Note: the PDK is modified. The flow below ran on IHP SG13G2 with a modified .lib file, in which the cells' delays, pin capacitances and power were randomly rescaled. The results are therefore not those of the original IHP SG13G2. The other PDK files (.lef, .gds, wire RC) are unchanged.

### src/rtl/bram_stream_reader_if.sv
// Memory read port and output stream of bram_stream_reader.
// master = reader side, slave = memory plus stream sink side.
interface bram_stream_reader_if #(
  parameter int unsigned ADDR_W = 12
);
  logic              mem_rd_en;
  logic [ADDR_W-1:0] mem_rd_addr;
  logic [15:0]       mem_rd_data;
  logic              m_valid;
  logic              m_ready;
  logic [15:0]       m_data;
  logic              m_last;

  modport master (
    output mem_rd_en, mem_rd_addr,
    input  mem_rd_data,
    output m_valid, m_data, m_last,
    input  m_ready
  );

  modport slave (
    input  mem_rd_en, mem_rd_addr,
    output mem_rd_data,
    input  m_valid, m_data, m_last,
    output m_ready
  );
endinterface

### src/rtl/bram_stream_reader.sv
// Burst reader: streams count words from a 1-cycle-latency BRAM through a 2-entry FIFO.
// Optional running checksum enabled by defining BRAM_READER_CHECKSUM_EN.
module bram_stream_reader #(
  parameter int unsigned NUM_BLOCKS = 16,
  localparam int unsigned ADDR_W = 8 + $clog2(NUM_BLOCKS)
) (
  input  logic                clk,
  input  logic                resetn,
  input  logic                start,
  input  logic [ADDR_W-1:0]   base_addr,
  input  logic [ADDR_W:0]     count,
  output logic                busy,
  output logic                done,
  output logic [15:0]         checksum,
  bram_stream_reader_if.master bus
);

  typedef enum logic [1:0] {StIdle, StRun, StDrain} state_e;

  localparam logic [ADDR_W:0]   CntOne  = {{ADDR_W{1'b0}}, 1'b1};
  localparam logic [ADDR_W-1:0] AddrOne = {{(ADDR_W-1){1'b0}}, 1'b1};

  state_e            state_q, state_d;
  logic [ADDR_W-1:0] rd_addr_q;
  logic [ADDR_W:0]   issue_left_q;
  logic [ADDR_W:0]   words_left_q;
  logic              rd_pend_q;
  logic [15:0]       fifo_q [2];
  logic              wr_ptr_q, rd_ptr_q;
  logic [1:0]        occ_q;
  logic              done_q, done_d;

  logic              accept, rd_en, valid, xfer;
  logic [1:0]        credit;
  logic [15:0]       data;

  assign valid  = (occ_q != 2'd0);
  assign xfer   = valid & bus.m_ready;
  assign data   = valid ? fifo_q[rd_ptr_q] : 16'h0000;
  // A word leaving this cycle frees its slot, which keeps reads back to back.
  assign credit = occ_q + {1'b0, rd_pend_q} - {1'b0, xfer};

  always_comb begin
    state_d = state_q;
    accept  = 1'b0;
    rd_en   = 1'b0;
    done_d  = 1'b0;
    unique case (state_q)
      StIdle: begin
        if (start) begin
          accept = 1'b1;
          if (count == '0) begin
            done_d = 1'b1;
          end else begin
            state_d = StRun;
          end
        end
      end
      StRun: begin
        rd_en = (credit < 2'd2);
        if (rd_en && issue_left_q == CntOne) begin
          state_d = StDrain;
        end
      end
      StDrain: begin
        if (xfer && words_left_q == CntOne) begin
          state_d = StIdle;
          done_d  = 1'b1;
        end
      end
      default: state_d = StIdle;
    endcase
  end

  always_ff @(posedge clk or negedge resetn) begin
    if (!resetn) begin
      state_q <= StIdle;
      done_q  <= 1'b0;
    end else begin
      state_q <= state_d;
      done_q  <= done_d;
    end
  end

  always_ff @(posedge clk or negedge resetn) begin
    if (!resetn) begin
      rd_addr_q    <= '0;
      issue_left_q <= '0;
      words_left_q <= '0;
      rd_pend_q    <= 1'b0;
      fifo_q[0]    <= '0;
      fifo_q[1]    <= '0;
      wr_ptr_q     <= 1'b0;
      rd_ptr_q     <= 1'b0;
      occ_q        <= '0;
    end else begin
      rd_pend_q <= rd_en;
      if (accept) begin
        rd_addr_q    <= base_addr;
        issue_left_q <= count;
        words_left_q <= count;
      end
      if (rd_en) begin
        rd_addr_q    <= rd_addr_q + AddrOne;
        issue_left_q <= issue_left_q - CntOne;
      end
      if (rd_pend_q) begin
        fifo_q[wr_ptr_q] <= bus.mem_rd_data;
        wr_ptr_q         <= ~wr_ptr_q;
      end
      if (xfer) begin
        rd_ptr_q     <= ~rd_ptr_q;
        words_left_q <= words_left_q - CntOne;
      end
      occ_q <= occ_q + {1'b0, rd_pend_q} - {1'b0, xfer};
    end
  end

  assign busy            = (state_q != StIdle);
  assign done            = done_q;
  assign bus.mem_rd_en   = rd_en;
  assign bus.mem_rd_addr = rd_addr_q;
  assign bus.m_valid     = valid;
  assign bus.m_data      = data;
  assign bus.m_last      = valid && (words_left_q == CntOne);

`ifdef BRAM_READER_CHECKSUM_EN
  logic [15:0] checksum_q;

  always_ff @(posedge clk or negedge resetn) begin
    if (!resetn) begin
      checksum_q <= '0;
    end else if (accept) begin
      checksum_q <= '0;
    end else if (xfer) begin
      checksum_q <= checksum_q + data;
    end
  end

  assign checksum = checksum_q;
`else
  assign checksum = 16'h0000;
`endif

endmodule

### src/flat_wrapper.sv
// flat-port wrapper written by rule: the top's interface ports become plain ports
module bram_stream_reader_flat 
#(
  parameter int unsigned NUM_BLOCKS = 16,
  localparam int unsigned ADDR_W = 8 + $clog2(NUM_BLOCKS)
)
  (clk, resetn, start, base_addr, count, busy, done, checksum, bus_mem_rd_en, bus_mem_rd_addr, bus_mem_rd_data, bus_m_valid, bus_m_data, bus_m_last, bus_m_ready);
  bram_stream_reader_if #(.ADDR_W(12)) bus_i ();
  input  logic clk;
  input  logic resetn;
  input  logic start;
  input  logic [ADDR_W-1:0] base_addr;
  input  logic [ADDR_W:0] count;
  output logic busy;
  output logic done;
  output logic [15:0] checksum;
  output wire logic [$bits(bus_i.mem_rd_en)-1:0] bus_mem_rd_en;
  output wire logic [$bits(bus_i.mem_rd_addr)-1:0] bus_mem_rd_addr;
  input wire logic [$bits(bus_i.mem_rd_data)-1:0] bus_mem_rd_data;
  output wire logic [$bits(bus_i.m_valid)-1:0] bus_m_valid;
  output wire logic [$bits(bus_i.m_data)-1:0] bus_m_data;
  output wire logic [$bits(bus_i.m_last)-1:0] bus_m_last;
  input wire logic [$bits(bus_i.m_ready)-1:0] bus_m_ready;
  assign bus_mem_rd_en = bus_i.mem_rd_en;
  assign bus_mem_rd_addr = bus_i.mem_rd_addr;
  assign bus_i.mem_rd_data = bus_mem_rd_data;
  assign bus_m_valid = bus_i.m_valid;
  assign bus_m_data = bus_i.m_data;
  assign bus_m_last = bus_i.m_last;
  assign bus_i.m_ready = bus_m_ready;
  bram_stream_reader #(.NUM_BLOCKS(NUM_BLOCKS)) u_core (.clk(clk), .resetn(resetn), .start(start), .base_addr(base_addr), .count(count), .busy(busy), .done(done), .checksum(checksum), .bus(bus_i));
endmodule
### config.mk
export PLATFORM = ihp-sg13g2
export DESIGN_NAME = bram_stream_reader_flat
export DESIGN_NICKNAME = d
export VERILOG_FILES = /design/src/rtl/bram_stream_reader_if.sv /design/src/rtl/bram_stream_reader.sv /design/src/flat_wrapper.sv
export SDC_FILE = /design/constraint.sdc
export NUM_CORES = 1
export LEC_CHECK = 0
export BUFFER_PORTS_ARGS = -buffer_cell sg13g2_buf_2
export CORE_MARGIN = 22
export CORE_UTILIZATION = 60
export DETAILED_ROUTE_END_ITERATION = 7
export LIB_FILES = /design/modified/sg13g2_stdcell_typ_1p20V_25C.lib
export PLACE_DENSITY = 0.85
export SLEW_MARGIN = 20
export SYNTH_ARGS = -nofsm -noshare
export SYNTH_HDL_FRONTEND = slang
export SYNTH_SLANG_ARGS = --single-unit
### constraint.sdc
create_clock -name clk -period 5.3 [get_ports clk]
set_clock_uncertainty 0.05 [all_clocks]
set_input_delay 0.265 -clock clk [delete_from_list [all_inputs] [get_ports clk]]
set_output_delay 0.265 -clock clk [all_outputs]
set_load 0.01 [all_outputs]
### ihp-sg13g2_excerpts/config.mk
# Excerpt of ihp-sg13g2/config.mk
# A value set with ?= is a default, which the design's own settings replace.
export DONT_USE_CELLS += \
sg13g2_lgcp_1 \
sg13g2_sighold \
sg13g2_slgcp_1 \
sg13g2_dfrbp_2
export MIN_ROUTING_LAYER    ?= Metal2
export MAX_ROUTING_LAYER    ?= Metal5
### ihp-sg13g2_excerpts/tech.lef
# Excerpt of ihp-sg13g2/lef/sg13g2_tech.lef
LAYER Metal2
  TYPE ROUTING ;
  DIRECTION VERTICAL ;
  PITCH 0.48 ;
  WIDTH 0.20 ;
END Metal2
LAYER Metal3
  TYPE ROUTING ;
  DIRECTION HORIZONTAL ;
  PITCH 0.42 ;
  WIDTH 0.20 ;
END Metal3
LAYER Metal4
  TYPE ROUTING ;
  DIRECTION VERTICAL ;
  PITCH 0.48 ;
  WIDTH 0.20 ;
END Metal4
LAYER Metal5
  TYPE ROUTING ;
  DIRECTION HORIZONTAL ;
  PITCH 0.42 ;
  WIDTH 0.20 ;
END Metal5
# Excerpt of ihp-sg13g2/lef/sg13g2_stdcell.lef
SITE CoreSite
  CLASS CORE ;
  SIZE 0.48 BY 3.78 ;
END CoreSite
### ihp-sg13g2_excerpts/setRC.tcl
# Excerpt of ihp-sg13g2/setRC.tcl
# kohm/um and pF/um, for estimates until the routed wires are extracted.
set_layer_rc -layer Metal2 -resistance 2.53519E-03 -capacitance 1.69121E-04
set_layer_rc -layer Metal3 -resistance 1.54329E-03 -capacitance 1.82832E-04
set_layer_rc -layer Metal4 -resistance 6.31424E-04 -capacitance 1.66454E-04
set_layer_rc -layer Metal5 -resistance 6.84051E-04 -capacitance 8.57431E-05
set_wire_rc -signal -resistance 2.07259E-03 -capacitance 1.73072E-04
set_wire_rc -clock -resistance 2.48603E-03 -capacitance 1.44812E-04
### ihp-sg13g2_excerpts/modified/cells.lib
/* modified .lib (not the original values) */
/* Excerpt of the modified library that the flow read. Cells: for some kinds of gate, the type with
   the most instances after synthesis of run 1. It also covers part of the worst setup path after
   synthesis of run 1. Delay tables are given for some arcs of that path, cut to the rows and
   columns near its slews and loads. Of an arc's conditions, only those that set its delay on the
   path are kept. The other tables are samples, cut to their first index points. Everything else is
   left out. */
/* /design/modified/sg13g2_stdcell_typ_1p20V_25C.lib (modified) */
library (sg13g2_stdcell_typ_1p20V_25C) {
  delay_model : table_lookup;
  capacitive_load_unit (1,pf);
  leakage_power_unit : "1pW";
  time_unit : "1ns";
  voltage_unit : "1V";
  input_threshold_pct_fall : 50;
  input_threshold_pct_rise : 50;
  nom_voltage : 1.2;
  output_threshold_pct_fall : 50;
  output_threshold_pct_rise : 50;
  slew_lower_threshold_pct_fall : 20;
  slew_lower_threshold_pct_rise : 20;
  slew_upper_threshold_pct_fall : 80;
  slew_upper_threshold_pct_rise : 80;
  power_lut_template (POWER_7x7ds1) {
    variable_1 : input_transition_time;
    variable_2 : total_output_net_capacitance;
  }
  lu_table_template (TIMING_DELAY_7x7ds1) {
    variable_1 : input_net_transition;
    variable_2 : total_output_net_capacitance;
  }
  power_lut_template (passive_POWER_7x1ds1) {
    variable_1 : input_transition_time;
  }
  cell (sg13g2_a21o_1) {
    area : 12.7008;
    pin (X) {
      direction : "output";
      function : "((A1*A2)+B1)";
      timing () {
        related_pin : "A2";
        timing_sense : positive_unate;
        timing_type : combinational;
        when : "!B1";
        cell_rise (TIMING_DELAY_7x7ds1) {
          index_1 ("0.174, 0.3294");
          index_2 ("0.001, 0.0234");
          values ( \
            "0.194774, 0.293559", \
            "0.244915, 0.346399" \
          );
        }
      }
    }
    pin (A1) {
      direction : "input";
      capacitance : 0.00312522;
      rise_capacitance : 0.00311648;
      fall_capacitance : 0.00313397;
    }
    pin (A2) {
      direction : "input";
      capacitance : 0.00322844;
      rise_capacitance : 0.0032791;
      fall_capacitance : 0.00317777;
    }
    pin (B1) {
      direction : "input";
      capacitance : 0.00302637;
      rise_capacitance : 0.00310035;
      fall_capacitance : 0.00295241;
    }
  }
  cell (sg13g2_a21oi_1) {
    area : 9.072;
    cell_leakage_power : 136.228;
    pin (Y) {
      direction : "output";
      function : "!((A1*A2)+B1)";
      internal_power () {
        related_pin : "B1";
        rise_power (POWER_7x7ds1) {
          index_1 ("0.0186, 0.0966, 0.174");
          index_2 ("0.001, 0.0234, 0.039");
          values ( \
            "0.00266778, 0.00320006, 0.00315096", \
            "0.00259707, 0.00290401, 0.00296115", \
            "0.00278027, 0.00281295, 0.00288373" \
          );
        }
      }
    }
    pin (A1) {
      direction : "input";
      capacitance : 0.00346601;
      rise_capacitance : 0.00343381;
      fall_capacitance : 0.00349821;
    }
    pin (A2) {
      direction : "input";
      capacitance : 0.00350691;
      rise_capacitance : 0.00356019;
      fall_capacitance : 0.00345363;
    }
    pin (B1) {
      direction : "input";
      capacitance : 0.00331003;
      rise_capacitance : 0.00339112;
      fall_capacitance : 0.00322896;
    }
  }
  cell (sg13g2_and2_1) {
    area : 9.072;
    cell_leakage_power : 299.99;
    pin (X) {
      direction : "output";
      function : "(A*B)";
      timing () {
        related_pin : "A";
        timing_sense : positive_unate;
        timing_type : combinational;
        cell_rise (TIMING_DELAY_7x7ds1) {
          index_1 ("0.0186, 0.0966");
          index_2 ("0.001, 0.0234, 0.039");
          values ( \
            "0.0722643, 0.147239, 0.194876", \
            "0.107351, 0.183387, 0.23094" \
          );
        }
      }
    }
    pin (A) {
      direction : "input";
      capacitance : 0.00345788;
      rise_capacitance : 0.00346034;
      fall_capacitance : 0.00345541;
    }
    pin (B) {
      direction : "input";
      capacitance : 0.00344912;
      rise_capacitance : 0.00352172;
      fall_capacitance : 0.00337653;
    }
  }
  cell (sg13g2_buf_1) {
    area : 7.2576;
    cell_leakage_power : 123.555;
    pin (X) {
      direction : "output";
      function : "A";
    }
    pin (A) {
      direction : "input";
      capacitance : 0.00262553;
      rise_capacitance : 0.00265957;
      fall_capacitance : 0.0025915;
    }
  }
  cell (sg13g2_buf_4) {
    area : 14.5152;
    pin (X) {
      direction : "output";
      function : "A";
      timing () {
        related_pin : "A";
        timing_sense : positive_unate;
        timing_type : combinational;
        cell_fall (TIMING_DELAY_7x7ds1) {
          index_1 ("0.0186, 0.0966");
          index_2 ("0.001, 0.0936");
          values ( \
            "0.0580735, 0.117781", \
            "0.0928559, 0.153501" \
          );
        }
      }
    }
    pin (A) {
      direction : "input";
      capacitance : 0.00429449;
      rise_capacitance : 0.00447667;
      fall_capacitance : 0.00411233;
    }
  }
  cell (sg13g2_dfrbpq_1) {
    area : 48.9888;
    cell_leakage_power : 1041.45;
    pin (Q) {
      direction : "output";
      function : "IQ";
      timing () {
        related_pin : "CLK";
        timing_sense : non_unate;
        timing_type : rising_edge;
        cell_fall (TIMING_DELAY_7x7ds1) {
          index_1 ("0.0186, 0.0966");
          index_2 ("0.001, 0.0234");
          values ( \
            "0.206742, 0.280218", \
            "0.257138, 0.330783" \
          );
        }
      }
    }
    pin (CLK) {
      direction : "input";
      capacitance : 0.00373907;
      rise_capacitance : 0.00400862;
      fall_capacitance : 0.00342459;
      internal_power () {
        rise_power (passive_POWER_7x1ds1) {
          index_1 ("0.0186, 0.0966, 0.174");
          values ( \
            "0.0110468, 0.0106605, 0.0106869" \
          );
        }
      }
    }
    pin (D) {
      direction : "input";
      capacitance : 0.00191649;
      rise_capacitance : 0.00190287;
      fall_capacitance : 0.00193012;
    }
    pin (RESET_B) {
      direction : "input";
      capacitance : 0.00686699;
      rise_capacitance : 0.0068804;
      fall_capacitance : 0.00685581;
    }
    ff (IQ,IQN) {
      clear : "RESET_B'";
      clocked_on : "CLK";
      next_state : "D";
    }
  }
  cell (sg13g2_inv_1) {
    area : 5.4432;
    cell_leakage_power : 75.6038;
    pin (Y) {
      direction : "output";
      function : "!(A)";
      timing () {
        related_pin : "A";
        timing_sense : negative_unate;
        timing_type : combinational;
        cell_rise (TIMING_DELAY_7x7ds1) {
          index_1 ("0.0186, 0.0966");
          index_2 ("0.001, 0.0234");
          values ( \
            "0.0296132, 0.122252", \
            "0.0573601, 0.183426" \
          );
        }
      }
    }
    pin (A) {
      direction : "input";
      capacitance : 0.00367034;
      rise_capacitance : 0.00373658;
      fall_capacitance : 0.00360411;
    }
  }
  cell (sg13g2_mux2_1) {
    area : 18.144;
    cell_leakage_power : 305.46;
    pin (X) {
      direction : "output";
      function : "(!S*A0)+(S*A1)";
      timing () {
        related_pin : "A0";
        timing_sense : positive_unate;
        timing_type : combinational;
        cell_rise (TIMING_DELAY_7x7ds1) {
          index_1 ("0.0186, 0.0966, 0.174");
          index_2 ("0.001, 0.0234");
          values ( \
            "0.0730967, 0.138437", \
            "0.105955, 0.171603", \
            "0.128315, 0.194789" \
          );
        }
      }
      internal_power () {
        related_pin : "S";
        rise_power (POWER_7x7ds1) {
          index_1 ("0.0186, 0.0966, 0.174");
          index_2 ("0.001, 0.0234");
          values ( \
            "0.00771525, 0.00803876", \
            "0.00763762, 0.00794472", \
            "0.0076111, 0.00785802" \
          );
        }
      }
    }
    pin (A0) {
      direction : "input";
      capacitance : 0.00372594;
      rise_capacitance : 0.00378283;
      fall_capacitance : 0.00366903;
    }
    pin (A1) {
      direction : "input";
      capacitance : 0.00386538;
      rise_capacitance : 0.00392205;
      fall_capacitance : 0.00380871;
    }
    pin (S) {
      direction : "input";
      capacitance : 0.00676742;
      rise_capacitance : 0.00682943;
      fall_capacitance : 0.0067054;
    }
  }
  cell (sg13g2_nand2_1) {
    area : 7.2576;
    cell_leakage_power : 105.619;
    pin (Y) {
      direction : "output";
      function : "!(A*B)";
      timing () {
        related_pin : "A";
        timing_sense : negative_unate;
        timing_type : combinational;
        cell_rise (TIMING_DELAY_7x7ds1) {
          index_1 ("0.0186, 0.0966, 0.174");
          index_2 ("0.001, 0.0234, 0.039");
          values ( \
            "0.0295334, 0.112918, 0.169125", \
            "0.0568173, 0.168367, 0.226578", \
            "0.0704331, 0.2123, 0.277464" \
          );
        }
      }
    }
    pin (A) {
      direction : "input";
      capacitance : 0.0032611;
      rise_capacitance : 0.00330823;
      fall_capacitance : 0.00321397;
    }
    pin (B) {
      direction : "input";
      capacitance : 0.00336528;
      rise_capacitance : 0.00349851;
      fall_capacitance : 0.00323203;
    }
  }
  cell (sg13g2_nor2_1) {
    area : 7.2576;
    cell_leakage_power : 132.678;
    pin (Y) {
      direction : "output";
      function : "!(A+B)";
    }
    pin (A) {
      direction : "input";
      capacitance : 0.00316231;
      rise_capacitance : 0.00313267;
      fall_capacitance : 0.00319195;
    }
    pin (B) {
      direction : "input";
      capacitance : 0.00303582;
      rise_capacitance : 0.00311248;
      fall_capacitance : 0.00295915;
    }
  }
  cell (sg13g2_nor4_2) {
    area : 21.7728;
    pin (Y) {
      direction : "output";
      function : "!(A+B+C+D)";
      timing () {
        related_pin : "D";
        timing_sense : negative_unate;
        timing_type : combinational;
        cell_rise (TIMING_DELAY_7x7ds1) {
          index_1 ("0.0186, 0.0966");
          index_2 ("0.001, 0.0468");
          values ( \
            "0.0834363, 0.455485", \
            "0.11596, 0.489812" \
          );
        }
      }
    }
    pin (A) {
      direction : "input";
      capacitance : 0.00598924;
      rise_capacitance : 0.00592004;
      fall_capacitance : 0.00605842;
    }
    pin (B) {
      direction : "input";
      capacitance : 0.00594585;
      rise_capacitance : 0.0059278;
      fall_capacitance : 0.00596388;
    }
    pin (C) {
      direction : "input";
      capacitance : 0.00589894;
      rise_capacitance : 0.00592816;
      fall_capacitance : 0.00586973;
    }
    pin (D) {
      direction : "input";
      capacitance : 0.00575533;
      rise_capacitance : 0.00594743;
      fall_capacitance : 0.00556323;
    }
  }
  cell (sg13g2_o21ai_1) {
    area : 9.072;
    cell_leakage_power : 181.095;
    pin (Y) {
      direction : "output";
      function : "!((A1+A2)*B1)";
      timing () {
        related_pin : "A1";
        timing_sense : negative_unate;
        timing_type : combinational;
        cell_rise (TIMING_DELAY_7x7ds1) {
          index_1 ("0.0186, 0.0966, 0.174");
          index_2 ("0.001, 0.0234");
          values ( \
            "0.0608258, 0.203501", \
            "0.086767, 0.232989", \
            "0.103634, 0.258226" \
          );
        }
      }
    }
    pin (A1) {
      direction : "input";
      capacitance : 0.0034727;
      rise_capacitance : 0.00356811;
      fall_capacitance : 0.00337729;
    }
    pin (A2) {
      direction : "input";
      capacitance : 0.00344082;
      rise_capacitance : 0.00363337;
      fall_capacitance : 0.00324827;
    }
    pin (B1) {
      direction : "input";
      capacitance : 0.00330592;
      rise_capacitance : 0.00339861;
      fall_capacitance : 0.00321323;
    }
  }
  cell (sg13g2_or3_1) {
    area : 12.7008;
    cell_leakage_power : 196.296;
    pin (X) {
      direction : "output";
      function : "(A+B+C)";
      timing () {
        related_pin : "A";
        timing_sense : positive_unate;
        timing_type : combinational;
        cell_fall (TIMING_DELAY_7x7ds1) {
          index_1 ("0.0186, 0.0966, 0.174");
          index_2 ("0.001, 0.0234");
          values ( \
            "0.215403, 0.336813", \
            "0.259156, 0.380817", \
            "0.2897, 0.413277" \
          );
        }
      }
    }
    pin (A) {
      direction : "input";
      capacitance : 0.00316496;
      rise_capacitance : 0.00317787;
      fall_capacitance : 0.00315207;
    }
    pin (B) {
      direction : "input";
      capacitance : 0.00308371;
      rise_capacitance : 0.00312854;
      fall_capacitance : 0.00303887;
    }
    pin (C) {
      direction : "input";
      capacitance : 0.00293176;
      rise_capacitance : 0.00304926;
      fall_capacitance : 0.00281427;
    }
  }
  cell (sg13g2_or4_1) {
    area : 14.5152;
    pin (X) {
      direction : "output";
      function : "(A+B+C+D)";
      timing () {
        related_pin : "C";
        timing_sense : positive_unate;
        timing_type : combinational;
        cell_fall (TIMING_DELAY_7x7ds1) {
          index_1 ("0.0186, 0.0966");
          index_2 ("0.001, 0.0234");
          values ( \
            "0.269306, 0.409661", \
            "0.310821, 0.452212" \
          );
        }
      }
      timing () {
        related_pin : "D";
        timing_sense : positive_unate;
        timing_type : combinational;
        cell_fall (TIMING_DELAY_7x7ds1) {
          index_1 ("0.0186, 0.0966");
          index_2 ("0.001, 0.0234");
          values ( \
            "0.227962, 0.368451", \
            "0.269853, 0.410916" \
          );
        }
      }
    }
    pin (A) {
      direction : "input";
      capacitance : 0.00315718;
      rise_capacitance : 0.00317324;
      fall_capacitance : 0.00314111;
    }
    pin (B) {
      direction : "input";
      capacitance : 0.00304652;
      rise_capacitance : 0.00308935;
      fall_capacitance : 0.00300371;
    }
    pin (C) {
      direction : "input";
      capacitance : 0.00300656;
      rise_capacitance : 0.00306875;
      fall_capacitance : 0.00294437;
    }
    pin (D) {
      direction : "input";
      capacitance : 0.00290639;
      rise_capacitance : 0.00303362;
      fall_capacitance : 0.00277917;
    }
  }
  cell (sg13g2_tielo) {
    area : 7.2576;
    cell_leakage_power : 74.6239;
    pin (L_LO) {
      direction : "output";
      function : "0";
    }
  }
  cell (sg13g2_xnor2_1) {
    area : 14.5152;
    cell_leakage_power : 319.418;
    pin (Y) {
      direction : "output";
      function : "!(A^B)";
      timing () {
        related_pin : "A";
        timing_sense : non_unate;
        timing_type : combinational;
        cell_rise (TIMING_DELAY_7x7ds1) {
          index_1 ("0.0186, 0.0966");
          index_2 ("0.001, 0.0234");
          values ( \
            "0.0870338, 0.298264", \
            "0.1311, 0.349733" \
          );
        }
      }
    }
    pin (A) {
      direction : "input";
      capacitance : 0.00719589;
      rise_capacitance : 0.00723837;
      fall_capacitance : 0.00715341;
    }
    pin (B) {
      direction : "input";
      capacitance : 0.00651304;
      rise_capacitance : 0.0065403;
      fall_capacitance : 0.00648577;
    }
  }
}
(results with the modified .lib)
Word level (Yosys, flattened, before mapping)
Cells that the tools add are included.
Operators by class
  eq/ne operators: 8
  bitwise gates (word level): 5
  reduce and logical (&&, ||, !) cells: 11
  multiplexer cells: 24
  add/sub/neg operators: 5
  magnitude comparators: 4
Operators with widths (count)
  2-to-1 mux 16 bit: 5
  2-to-1 mux 13 bit: 3
  bitwise mux 32 bit: 1
  equality test 13 x 1 -> 1 bit (second input constant): 2
  subtractor 13 x 1 -> 13 bit (second input constant): 2
  2-to-1 mux 12 bit: 2
  demux 16 bit (select 1 bit): 1
  logical NOT 13 bit: 1
  adder 12 x 1 -> 12 bit (second input constant): 1
  2-to-1 mux 2 bit: 4
  nonzero test 2 bit: 4
  2-to-1 mux 1 bit: 6
  one-hot mux 2 bit (3 select lines): 1
  >= comparator 2 bit (second input constant): 2
  logical AND 1 bit: 4
  != test 2 x 1 -> 1 bit (second input constant): 2
  != test 2 bit (second input constant): 2
  inverter 1 -> 2 bit: 2
  AND reduction 4 bit: 1
  adder 2 x 1 -> 2 bit: 1
  equality test 2 x 1 -> 1 bit (second input constant): 1
  equality test 2 bit (second input constant): 1
  logical NOT 2 bit: 1
  < comparator 2 x 1 -> 1 bit (second input constant): 1
  other kinds (5): 6
Storage, ports and cells
  input port bits: 45
  flip-flop bits (word level): 78
  logic and storage cells: 68
  output and inout bits: 49

Depth between registers and ports, before layout
Gate-level depths: netlist of run 1.
  depth in word-level cells: 7
  gate-level depth with buffers: 8
  mapped depth without buffers: 6

Least setup slack after synthesis of run 1
Ideal clock, no wire load.
  path type: register to register
  start: register u_core.issue_left_q[2]
  end: register u_core.state_q[1]
  library setup time: 0.163 ns
  cell stages (with the launch flop): 7
  path slack: 3.471 ns
  path buffers: 1
  data required time: 5.087 ns
  data arrival time: 1.617 ns
  cells stage by stage: dfrbpq_1 -> or3_1 -> buf_4 -> or4_1 -> or4_1 -> nor4_2 -> a21o_1
Between the ends
  word-level cells in the longest chain between the ends: 4
RTL lines
  from (decl): line bram_stream_reader.sv:25  | logic [ADDR_W:0] issue_left_q;
  from (signal assigned): line bram_stream_reader.sv:100  | issue_left_q <= count;
  from (signal assigned): line bram_stream_reader.sv:105  | issue_left_q <= issue_left_q - CntOne;
  equality test 13 x 1 -> 1 bit: line bram_stream_reader.sv:61  | if (rd_en && issue_left_q == CntOne) begin
  logical AND 1 bit: line bram_stream_reader.sv:61
  != test 2 x 1 -> 1 bit (no source line)
  AND reduction 4 bit (no source line)
  to (signal assigned): line bram_stream_reader.sv:77  | state_q <= StIdle;
  to (signal assigned): line bram_stream_reader.sv:80  | state_q <= state_d;
  to (decl): line bram_stream_reader.sv:23  | state_e state_q, state_d;
Every way passes these cells.
A chain may end at the register's enable or synchronous reset.

Worst setup path after layout of run 1
  start: register u_core.occ_q[0]
  end: output bus_mem_rd_en
Between the ends
  word-level cells in the longest chain between the ends: 5
  elaborated cells on any way between the ends: 6
RTL lines
  from (decl): line bram_stream_reader.sv:30  | logic [1:0] occ_q;
  from (signal assigned): line bram_stream_reader.sv:115  | occ_q <= occ_q + {1'b0, rd_pend_q} - {1'b0, xfer};
  branches (longest 2 deep; another with adder 2 x 1 -> 2 bit)
  subtractor 2 x 1 -> 2 bit (*): line bram_stream_reader.sv:41  | assign credit = occ_q + {1'b0, rd_pend_q} - {1'b0, xfer};
  < comparator 2 bit (*): line bram_stream_reader.sv:60  | rd_en = (credit < 2'd2);
  2-to-1 mux 1 bit (*): line bram_stream_reader.sv:48  | unique case (state_q)
  to (decl): line flat_wrapper.sv:17  | output wire logic [$bits(bus_i.mem_rd_en)-1:0] bus_mem_rd_en;
Mark *: on every way between the ends.

Use of the excerpt's cells after synthesis of run 1
Cells by type
  dfrbpq_1: count 78, area 3821.1 sq um
  nand2_1: count 38, area 275.8 sq um
  a21oi_1: count 37, area 335.7 sq um
  mux2_1: count 35, area 635.0 sq um
  buf_1: count 35, area 254.0 sq um
  inv_1: count 34, area 185.1 sq um
  o21ai_1: count 32, area 290.3 sq um
  nor2_1: count 31, area 225.0 sq um
  a21o_1: count 6, area 76.2 sq um
  and2_1: count 6, area 54.4 sq um
  or3_1: count 5, area 63.5 sq um
  nor4_2: count 3, area 65.3 sq um
  xnor2_1: count 3, area 43.5 sq um
  or4_1: count 2, area 29.0 sq um
  buf_4: count 1, area 14.5 sq um
  tielo: count 1, area 7.3 sq um
  other types (19): count 125, area 1327.7 sq um
  all cells: count 472, area 7703.5 sq um

Worst setup path after synthesis of run 1, arc by arc
Ideal clock, no wire load.
Launch
  path type: register to register
  launch clock arrival: 0.0000 ns
Arcs
  dfrbpq_1: arc CLK to Q, edges rise to fall, slew at the input 0.0000 ns, fanout 6, output load 0.0195 pF, cell delay 0.2555 ns
  or3_1: arc A to X, edges fall to fall, slew at the input 0.0906 ns, fanout 1, output load 0.0041 pF, cell delay 0.2727 ns
  buf_4: arc A to X, edges fall to fall, slew at the input 0.0611 ns, fanout 6, output load 0.0180 pF, cell delay 0.0881 ns
  or4_1: arc C to X, edges fall to fall, slew at the input 0.0280 ns, fanout 2, output load 0.0083 pF, cell delay 0.3204 ns
  or4_1: arc D to X, edges fall to fall, slew at the input 0.0958 ns, fanout 2, output load 0.0084 pF, cell delay 0.3158 ns
  nor4_2: arc D to Y, edges fall to rise, slew at the input 0.0960 ns, fanout 2, output load 0.0069 pF, cell delay 0.1640 ns
  a21o_1: arc A2 to X, edges rise to rise, slew at the input 0.1789 ns, fanout 1, output load 0.0019 pF, cell delay 0.2004 ns
End of the path
  data arrival time: 1.6168 ns
  data required time: 5.0875 ns
  path slack: 3.4707 ns

(results with the modified .lib)
==> results of run 1 <==
-- power groups by stage --
stage | combinational, mW | clock [mW] | sequential (mW)
4_1_cts | 0.862 | 0.361 | 1.30
5_1_grt | 0.950 | 0.381 | 1.33
2_1_floorplan | 0.619 | 0 | 1.27
3_3_place_gp | 0.834 | 0 | 1.30
3_5_place_dp | 0.855 | 0 | 1.31
6_report | 0.855 | 0.356 | 1.30
-- cells by family after synthesis --
| logic type | count (synthesis) | share of synthesized area, % |
|---|---|---|
| and+or+nand+nor | 173 | 20.6 |
| AOI/OAI and AO/OA | 103 | 13.9 |
| DFF | 78 | 49.6 |
| buffers and inverters | 77 | 6.69 |
| muxes | 35 | 8.24 |
| xor gates and xnor gates | 5 | 0.942 |
| other | 1 | 0.0942 |
-- worst paths after layout --
check                                                    from                                    end  slack, ns
max                                 u_core.occ_q[0]$_DFF_PN0_                          bus_mem_rd_en       3.06
min                                        bus_mem_rd_data[8]           u_core.fifo_q[8]$_DFFE_PN0P_       0.09
max reg2reg                u_core.issue_left_q[2]$_DFFE_PN0P_          u_core.state_q[1]$_DFFE_PN0P_       3.21
min reg2reg                      u_core.fifo_q[6]$_DFFE_PN0P_           u_core.fifo_q[6]$_DFFE_PN0P_       0.35
max in group asynchronous                              resetn          u_core.fifo_q[26]$_DFFE_PN0P_       3.87
min in group asynchronous                              resetn  u_core.bus.mem_rd_addr[2]$_DFFE_PN0P_       0.17
-- worst max-delay path, cell delays in order, from the launching register on --
cell	delay, ns
dfrbpq_1	0.31
nor2b_1	0.35
mux2_1	0.24
nand2_1	0.25
inv_2	0.17
buf_1	0.16
buf_2	0.11
-- layout by cell type (no fill, tap or decap), types with 10 or more instances in the layout --
| cell | Yosys | final |
|---|---|---|
| nand2_1 | 38 | 38 |
| buf_2 | 6 | 77 |
| dfrbpq_1 | 78 | 78 |
| nand2b_1 | 20 | 20 |
| tielo | 1 | 16 |
| buf_1 | 35 | 38 |
| nand3_1 | 18 | 18 |
| inv_1 | 34 | 36 |
| a221oi_1 | 15 | 15 |
| nor2_1 | 31 | 31 |
| o21ai_1 | 32 | 32 |
| nor3_1 | 15 | 15 |
| nor2b_1 | 10 | 10 |
| buf_8 | 0 | 16 |
| a21oi_1 | 37 | 37 |
| a22oi_1 | 11 | 11 |
| mux2_1 | 35 | 35 |
-- cell type report --
class | count | area, µm²
Fill cell | 543 | 3500
Clock inverter | 2 | 10.9
Timing Repair Buffer | 115 | 974
Tie cell | 16 | 116
Inverter | 35 | 192
Multi-Input combinational cell | 316 | 3360
Sequential cell | 78 | 3820
Clock buffer | 17 | 392
-- registers in the layout, summed over array words and instances (netlist names) --
signal and flops:
u_core.occ_q 2, u_core.issue_left_q 13, u_core.rd_ptr_q 1, u_core.rd_pend_q 1, u_core.words_left_q 13, u_core.done 1, u_core.wr_ptr_q 1, u_core.bus.mem_rd_addr 12
u_core.fifo_q 32, u_core.state_q 2
-- synthesized netlist by cell type --
library cell  number  area, µm²
a21oi_1           37        336
buf_1             35        254
nand3b_1           3       38.1
o21ai_1           32        290
nor4_1             7       76.2
xor2_1             2       29.0
nor3_1            15        136
a21o_1             6       76.2
a21oi_2            2       29.0
nor4_2             3       65.3
or4_1              2       29.0
and4_1             3       43.5
and2_1             6       54.4
buf_4              1       14.5
or3_2              2       29.0
nand3_1           18        163
nor2b_2            1       12.7
xnor2_1            3       43.5
nor2_1            31        225
a221oi_1          15        218
inv_1             34        185
and3_1             2       25.4
a22oi_1           11        119
tielo              1       7.26
dfrbpq_1          78       3820
inv_2              1       7.26
nor2b_1           10       90.7
nor2_2             1       10.9
mux2_1            35        635
or3_1              5       63.5
or2_1              1       9.07
nand2b_1          20        181
nand2_1           38        276
buf_2              6       54.4
nand4_1            5       54.4
-- metal layers --
metal | share of wire (%) | vias to the layer above | track usage [%]
Metal3 | 44 | 115 | 13.9
Metal2 | 52 | 1663 | 22.2
Metal5 | 0.076 | - | 0
Metal1 | - | 1892 | -
Metal4 | 4.2 | 2 | 0.341
==> impl_metrics.ini, run 1 <==
[outcome]
status = finished with violations
violations = fanout limit

[pwr]
p_clk_share_pct = 14.2
netSwitchingPower_mw = 0.811
sequentialPowerShare_pct = 51.9
power_mw = 2.52
p_sw_share_pct = 32.3
ir_worst_vdd_mv = 5.22
internal_power_mw = 1.70
comb_power_share_pct = 34.0
pwr_density_cell_nw_per_um2 = 284
leakage_nw = 386

[clock_tree]
clock-sinks = 78
worstSkewPairLatency_ns = 0.33
numCtsBuffers = 17
cts_setup_buffers = 0
cts.clk_slew.worst_paths_ns = 0.03
root_buffer = buf_4
cts_tree = done
cts_hold_buf = 0
htree_levels = 4
cts_resized = 0
clockBufferDepth = 2

[routing]
vias = 3672
initialDrtViolationCount = 225
viasPerCell = 6.34
wl_metal3_um = 6880
dr.pass1.iters = 4
antenna_left = 0
metal2_length_um = 8140
route.detailed.drc = 0
routedWlPerCell_um = 27.1
wl_metal4_um = 653
finalWirelength_um = 15700

[sta]
fin_crit_sh_pct = 42.3
period_needed_ns = 2.24
worstMarginPinSlew_ns = 0.541
maxSlewViolCount = 0
rsz0062_at_grt = no
finalWorstSetupSlack_ns = 3.06
max_freq_mhz = 446
finalHoldViolCount = 0
hold_ws_ns = 0.0896
maxSlewHeadroom_pct = 78.4
finalSetupViolations = 0
setup_tns_ns = 0
drv_fanout = 1

[yosys]
yosysSeqAreaShare_pct = 49.6
synth.distinct_cells = 35
syn-mean-instance-area_um2 = 16.3
postSynthCellCount = 472
yosys_warnings = 1
synth_seq_cells = 78
syn_area_um2 = 7700

[floorplanning]
die_h_um = 157
num_io_pins = 94
die_width_um = 157
dieArea_um2 = 24700
design.core.area_um2 = 12400
start_util_pct = 62.3
num_rows = 29
taps = 0

[worst_hold_path]
min_path_type = in -> reg
hold_path_depth = 2

[placed_design]
io_buffers = 77
post-place-ws_ns = 3.24
place_area_um2 = 8460
dp_hpwl_um = 12500
dp_cells = 560
gp_routability_congestion = 0.534

[setup_path]
crit_type = reg -> out
r2r_cells = 5
cp_data_required_time_ns = 4.99
endpoint_kind = primary output
critPathArrivalTime_ns = 1.93
crit_fanout = 6
start_kind = flop

[global_route]
grt_pass1_wl_um = 24600
grt_use_total_pct = 8.86
grt_pass1_vias = 3891
grt_max_degree = 17
overflow = 0
antenna_found_initial = 0

[cells_and_area]
drive_gt1_share_pct = 18.0
final_cell_area_um2 = 8870
final-instance-count-excl-fill = 579
syn2layout_area_growth_pct = 15.1
diodes = 0
utilization_pct = 71.7
nets = 624

[flow_run]
cap_viol_max_count = 0
Power figures use the tool's default switching activity.
==> run 2, diff against run 1 <==
--- a/config.mk
+++ b/config.mk
@@ -7,10 +7,10 @@
 export LEC_CHECK = 0
 export BUFFER_PORTS_ARGS = -buffer_cell sg13g2_buf_2
 export CORE_MARGIN = 22
-export CORE_UTILIZATION = 60
+export CORE_UTILIZATION = 56
 export DETAILED_ROUTE_END_ITERATION = 7
 export LIB_FILES = /design/modified/sg13g2_stdcell_typ_1p20V_25C.lib
-export PLACE_DENSITY = 0.85
+export PLACE_DENSITY = 0.79
 export SLEW_MARGIN = 20
 export SYNTH_ARGS = -nofsm -noshare
 export SYNTH_HDL_FRONTEND = slang
==> constraint.sdc (replaced) <==
create_clock -name clk -period 2.15 [get_ports clk]
set_clock_uncertainty 0.05 [all_clocks]
set_input_delay 0.1075 -clock clk [delete_from_list [all_inputs] [get_ports clk]]
set_output_delay 0.1075 -clock clk [all_outputs]
set_load 0.01 [all_outputs]
(results with the modified .lib)
==> impl_metrics.ini, run 2 (same netlist as run 1, synthesis figures left out) <==
[outcome]
status = finished with violations
violations = fanout limit

[setup_path]
path_depth = 6
crit_chain = nor2b_1, mux2_1, nand2_1, inv_2, buf_1, buf_2
crit_fanout = 7
critPathMaxStageDelay_ns = 0.33
crit_buf_inv = 3
critPathTopFamily = simple AND/OR/NAND/NOR gates
r2r_cells = 5
endpoint_kind = primary output
cp_data_required_time_ns = 1.99
crit_type = reg -> out
start_kind = flop
critPathArrivalTime_ns = 1.76
cp_slowest_cell = nor2b_1

[cells_and_area]
top_regs = u_core.fifo_q (32), u_core.issue_left_q (13), u_core.words_left_q (13)
nets = 672
utilization_pct = 72.0
syn2layout_area_growth_pct = 24.1
drive_gt1_share_pct = 16.7
mostFrequentLayoutCells = buf_2, dfrbpq_1, buf_1
registers.top_by_ff_count = u_core.fifo_q
final-instance-count-excl-fill = 627
largest_reg_flops = 32
diodes = 0

[sta]
rsz0062_at_grt = no
worstMarginPinSlew_ns = 0.379
maxSlewHeadroom_pct = 84.9
setup_tns_ns = 0
finalSetupViolations = 0
finalHoldViolCount = 0
max_freq_mhz = 522
fin_crit_sh_pct = 89.2
maxSlewViolCount = 0
finalWorstSetupSlack_ns = 0.233
period_needed_ns = 1.92
drv_fanout = 1

[clock_tree]
cts_hold_buf = 33
root_buffer = buf_4
htree_levels = 4
numCtsBuffers = 17
cts_tree = done
cts_resized = 0
cts_setup_buffers = 0
cts.clk_slew.worst_paths_ns = 0.03
clockBufferDepth = 2
clock-sinks = 78
worstSkewPairLatency_ns = 0.33

[routing]
wl_metal4_um = 580
metal2_length_um = 8460
dr.pass1.iters = 5
initialDrtViolationCount = 193
vias = 3862
finalWirelength_um = 16400
routedWlPerCell_um = 26.2
viasPerCell = 6.16
wl_metal3_um = 7390
antenna_left = 0
route.detailed.drc = 0

[floorplanning]
num_rows = 30
design.core.area_um2 = 13300
die_width_um = 161
num_io_pins = 94
die_h_um = 161
start_util_pct = 58.0
taps = 0
dieArea_um2 = 26000

[global_route]
grt_use_total_pct = 8.62
antenna_found_initial = 0
grt_max_degree = 17
grt_pass1_vias = 3957
overflow = 0
grt_pass1_wl_um = 25400

[worst_hold_path]
min_path_type = in -> reg
hold_path_depth = 3

[pwr]
leakage_nw = 419
ir_worst_vdd_mv = 6.87
pwr_density_cell_nw_per_um2 = 657

[placed_design]
dp_hpwl_um = 12300
dp_cells = 570
io_buffers = 77
gp_routability_congestion = 0.565
post-place-ws_ns = 0.272

[flow_run]
cap_viol_max_count = 0
## run 2: cell count changes in the layout (fill, tap and decap cells not counted)
cell,before,now
dlygate4sd3_1,0,38
buf_1,38,47
buf_2,77,78
## run 2: metrics by stage
stage | hold slack, ns | power [mW] | instance area (µm²)
floorplan | 0.187 | 4.67 | 7810
global placement | 0.267 | 5.28 | 8540
detailed placement | 0.267 | 5.35 | 8540
CTS | 0.000352 | 6.28 | 9480
global route | 0.00920 | 6.61 | 9560
finish | 0.0129 | 6.28 | 9560
## run 2: final cells by class
type | instances | area (µm²)
tie | 16 | 116
clock inverter | 2 | 10.9
multi-input combinational | 316 | 3360
inverter | 35 | 192
sequential | 78 | 3820
fill | 579 | 3720
clock buffer | 17 | 392
timing repair buffer | 163 | 1670
## run 2: per-layer routing
layer   GRT usage (%)  share of wire [%]  up-vias
Metal3           13.7                 45       96
Metal5              0                  0        -
Metal4         0.0528                3.5        0
Metal1              -                  -     1986
Metal2           21.6                 51     1780
## run 2: worst paths after layout
path,slack [ns],startpoint,end
max,0.23,u_core.occ_q[0]$_DFF_PN0_,bus_mem_rd_en
min,0.01,count[9],u_core.words_left_q[9]$_DFFE_PN0P_
max reg2reg,0.23,u_core.issue_left_q[2]$_DFFE_PN0P_,u_core.state_q[1]$_DFFE_PN0P_
min reg2reg,0.34,u_core.fifo_q[15]$_DFFE_PN0P_,u_core.fifo_q[15]$_DFFE_PN0P_
max in group asynchronous,1.06,resetn,u_core.words_left_q[0]$_DFFE_PN0P_
min in group asynchronous,0.34,resetn,u_core.bus.mem_rd_addr[2]$_DFFE_PN0P_
## run 2: tightest hold or removal path: stages
cell and delay, ns:
buf_2 0.07, nand2_1 0.05, nand3_1 0.10
## run 2: power by group
group	internal (mW)	switching, mW
sequential	2.86	0.340
clock	0.435	0.442
combinational	0.947	1.26
==> run 3, diff against run 2 <==
--- a/config.mk
+++ b/config.mk
@@ -7,10 +7,11 @@
 export LEC_CHECK = 0
 export BUFFER_PORTS_ARGS = -buffer_cell sg13g2_buf_2
 export CORE_MARGIN = 22
-export CORE_UTILIZATION = 56
+export CORE_UTILIZATION = 57
+export CTS_BUF_LIST = sg13g2_buf_2
 export DETAILED_ROUTE_END_ITERATION = 7
 export LIB_FILES = /design/modified/sg13g2_stdcell_typ_1p20V_25C.lib
-export PLACE_DENSITY = 0.79
+export PLACE_DENSITY = 0.81
 export SLEW_MARGIN = 20
 export SYNTH_ARGS = -nofsm -noshare
 export SYNTH_HDL_FRONTEND = slang
(results with the modified .lib)
==> impl_metrics.ini, run 3 (same netlist as run 1, synthesis figures left out) <==
[setup_path]
crit_fanout = 6
crit_type = reg -> reg
cp_data_required_time_ns = 2.27
reg2reg_to = u_core.state_q[1]$_DFFE_PN0P_
reg2reg_slack_ns = 0.22
endpoint_kind = flop
r2r_cells = 5
r2r_start = u_core.issue_left_q[2]$_DFFE_PN0P_
start_kind = flop
critPathArrivalTime_ns = 2.05

[placed_design]
gp_routability_congestion = 0.542
post-place-ws_ns = 0.249
dp_cells = 567
dp_hpwl_um = 12300
io_buffers = 77
place_area_um2 = 8530

[cells_and_area]
nets = 670
mostFrequentLayoutCells = buf_2, dfrbpq_1, buf_1
drive_gt1_share_pct = 17.6
registers.top_by_ff_count = u_core.fifo_q
regArea_um2 = 3820
top_regs = u_core.fifo_q (32), u_core.issue_left_q (13), u_core.words_left_q (13)
final_cell_area_um2 = 9340
largest_reg_flops = 32
final_common_cell = buf_2
fillers = 605
syn2layout_area_growth_pct = 21.2
final-instance-count-excl-fill = 625
diodes = 0
multi_input_area_um2 = 3360

[sta]
maxSlewViolCount = 0
max_freq_mhz = 519
finalWorstSetupSlack_ns = 0.225
rsz0062_at_grt = no
maxSlewHeadroom_pct = 84.9
period_needed_ns = 1.93
finalSetupViolations = 0
setup_tns_ns = 0
hold_ws_ns = 0.0161
worstMarginPinSlew_ns = 0.379
drv_fanout = 1
fin_crit_sh_pct = 89.5
finalHoldViolCount = 0

[flow_run]
cap_viol_max_count = 0

[global_route]
grt_max_degree = 17
grt_pass1_wl_um = 25500
overflow = 0
antenna_found_initial = 0
grt_pass1_vias = 4064
grt_use_total_pct = 8.55

[outcome]
status = finished with violations
violations = fanout limit

[floorplanning]
dieArea_um2 = 25700
design.core.area_um2 = 13200
num_io_pins = 94
taps = 0
die_width_um = 160
die_h_um = 160
num_rows = 30
start_util_pct = 58.5

[clock_tree]
htree_levels = 4
cts_tree = done
clock-sinks = 78
root_buffer = buf_2
worstSkewPairLatency_ns = 0.32
cts.clk_slew.worst_paths_ns = 0.07
clockBufferDepth = 2
numCtsBuffers = 17
cts_setup_buffers = 0

[pwr]
ir_worst_vdd_mv = 11.3
pwr_density_cell_nw_per_um2 = 630
leakage_nw = 416

[routing]
viasPerCell = 6.21
dr.pass1.iters = 4
wl_metal4_um = 543
routedWlPerCell_um = 26.1
antenna_left = 0
metal2_length_um = 8420
finalWirelength_um = 16300
wl_metal3_um = 7330
vias = 3883
route.detailed.drc = 0
initialDrtViolationCount = 265
dr.max_layer_used = Metal4

[worst_hold_path]
hp-start = count[4]
min_path_type = in -> reg
hold_path_end = u_core.words_left_q[4]$_DFFE_PN0P_
hold_path_depth = 3
==> run 3: cell count changes in the layout (fill, tap and decap cells not counted), sizes merged <==
cell	before	now
dlygate4sd3	38	39
buf	142	139
==> run 3: worst max-delay path: stages, from the launching register on <==
cell      delay, ns
dfrbpq_1       0.31
or3_1          0.31
or4_1          0.36
or4_1          0.34
nor4_2         0.19
a21o_1         0.21
==> run 3: where the power goes <==
| group | internal, mW | switching (mW) |
|---|---|---|
| clock | 0.121 | 0.368 |
| sequential | 2.84 | 0.344 |
| combinational | 0.954 | 1.25 |
| total | 3.92 | 1.97 |
==> run 3: worst max-delay path by stage <==
stage                                       startpoint                            endpoint  slack, ns
floorplan           u_core.issue_left_q[2]$_DFFE_PN0P_       u_core.state_q[1]$_DFFE_PN0P_       0.32
global placement    u_core.issue_left_q[2]$_DFFE_PN0P_       u_core.state_q[1]$_DFFE_PN0P_       0.32
detailed placement           u_core.occ_q[0]$_DFF_PN0_  u_core.issue_left_q[6]$_DFFE_PN0P_       0.25
CTS                          u_core.occ_q[0]$_DFF_PN0_                       bus_mem_rd_en       0.18
global route                 u_core.occ_q[0]$_DFF_PN0_                       bus_mem_rd_en       0.07
finish              u_core.issue_left_q[2]$_DFFE_PN0P_       u_core.state_q[1]$_DFFE_PN0P_       0.22
==> run 3: layout make-up <==
type,count,share of cell area [%]
Sequential cell,78,40.9
Multi-Input combinational cell,316,36.0
Timing Repair Buffer,161,18.0
Inverter,35,2.06
Clock buffer,17,1.65
Tie cell,16,1.24
Clock inverter,2,0.117
==> run 3: metal layers <==
metal,up-vias,GRT usage (%)
Metal4,0,0.319
Metal5,-,0
Metal2,1801,21.0
Metal3,101,13.8
Metal1,1981,-
==> run 3: what timing repair did <==
item / CTS / global route
resized for setup: 0 / 1
hold buffers: 34 / 5
setup endpoints to repair: 0 / 2
hold endpoints to repair: 52 / 6
==> run 3: metrics by stage <==
stage / power [mW] / util (%)
finish: 5.88 / 70.9
global route: 6.21 / 70.9
detailed placement: 5.36 / 64.8
global placement: 5.28 / 64.8
CTS: 5.86 / 70.3
floorplan: 4.67 / -
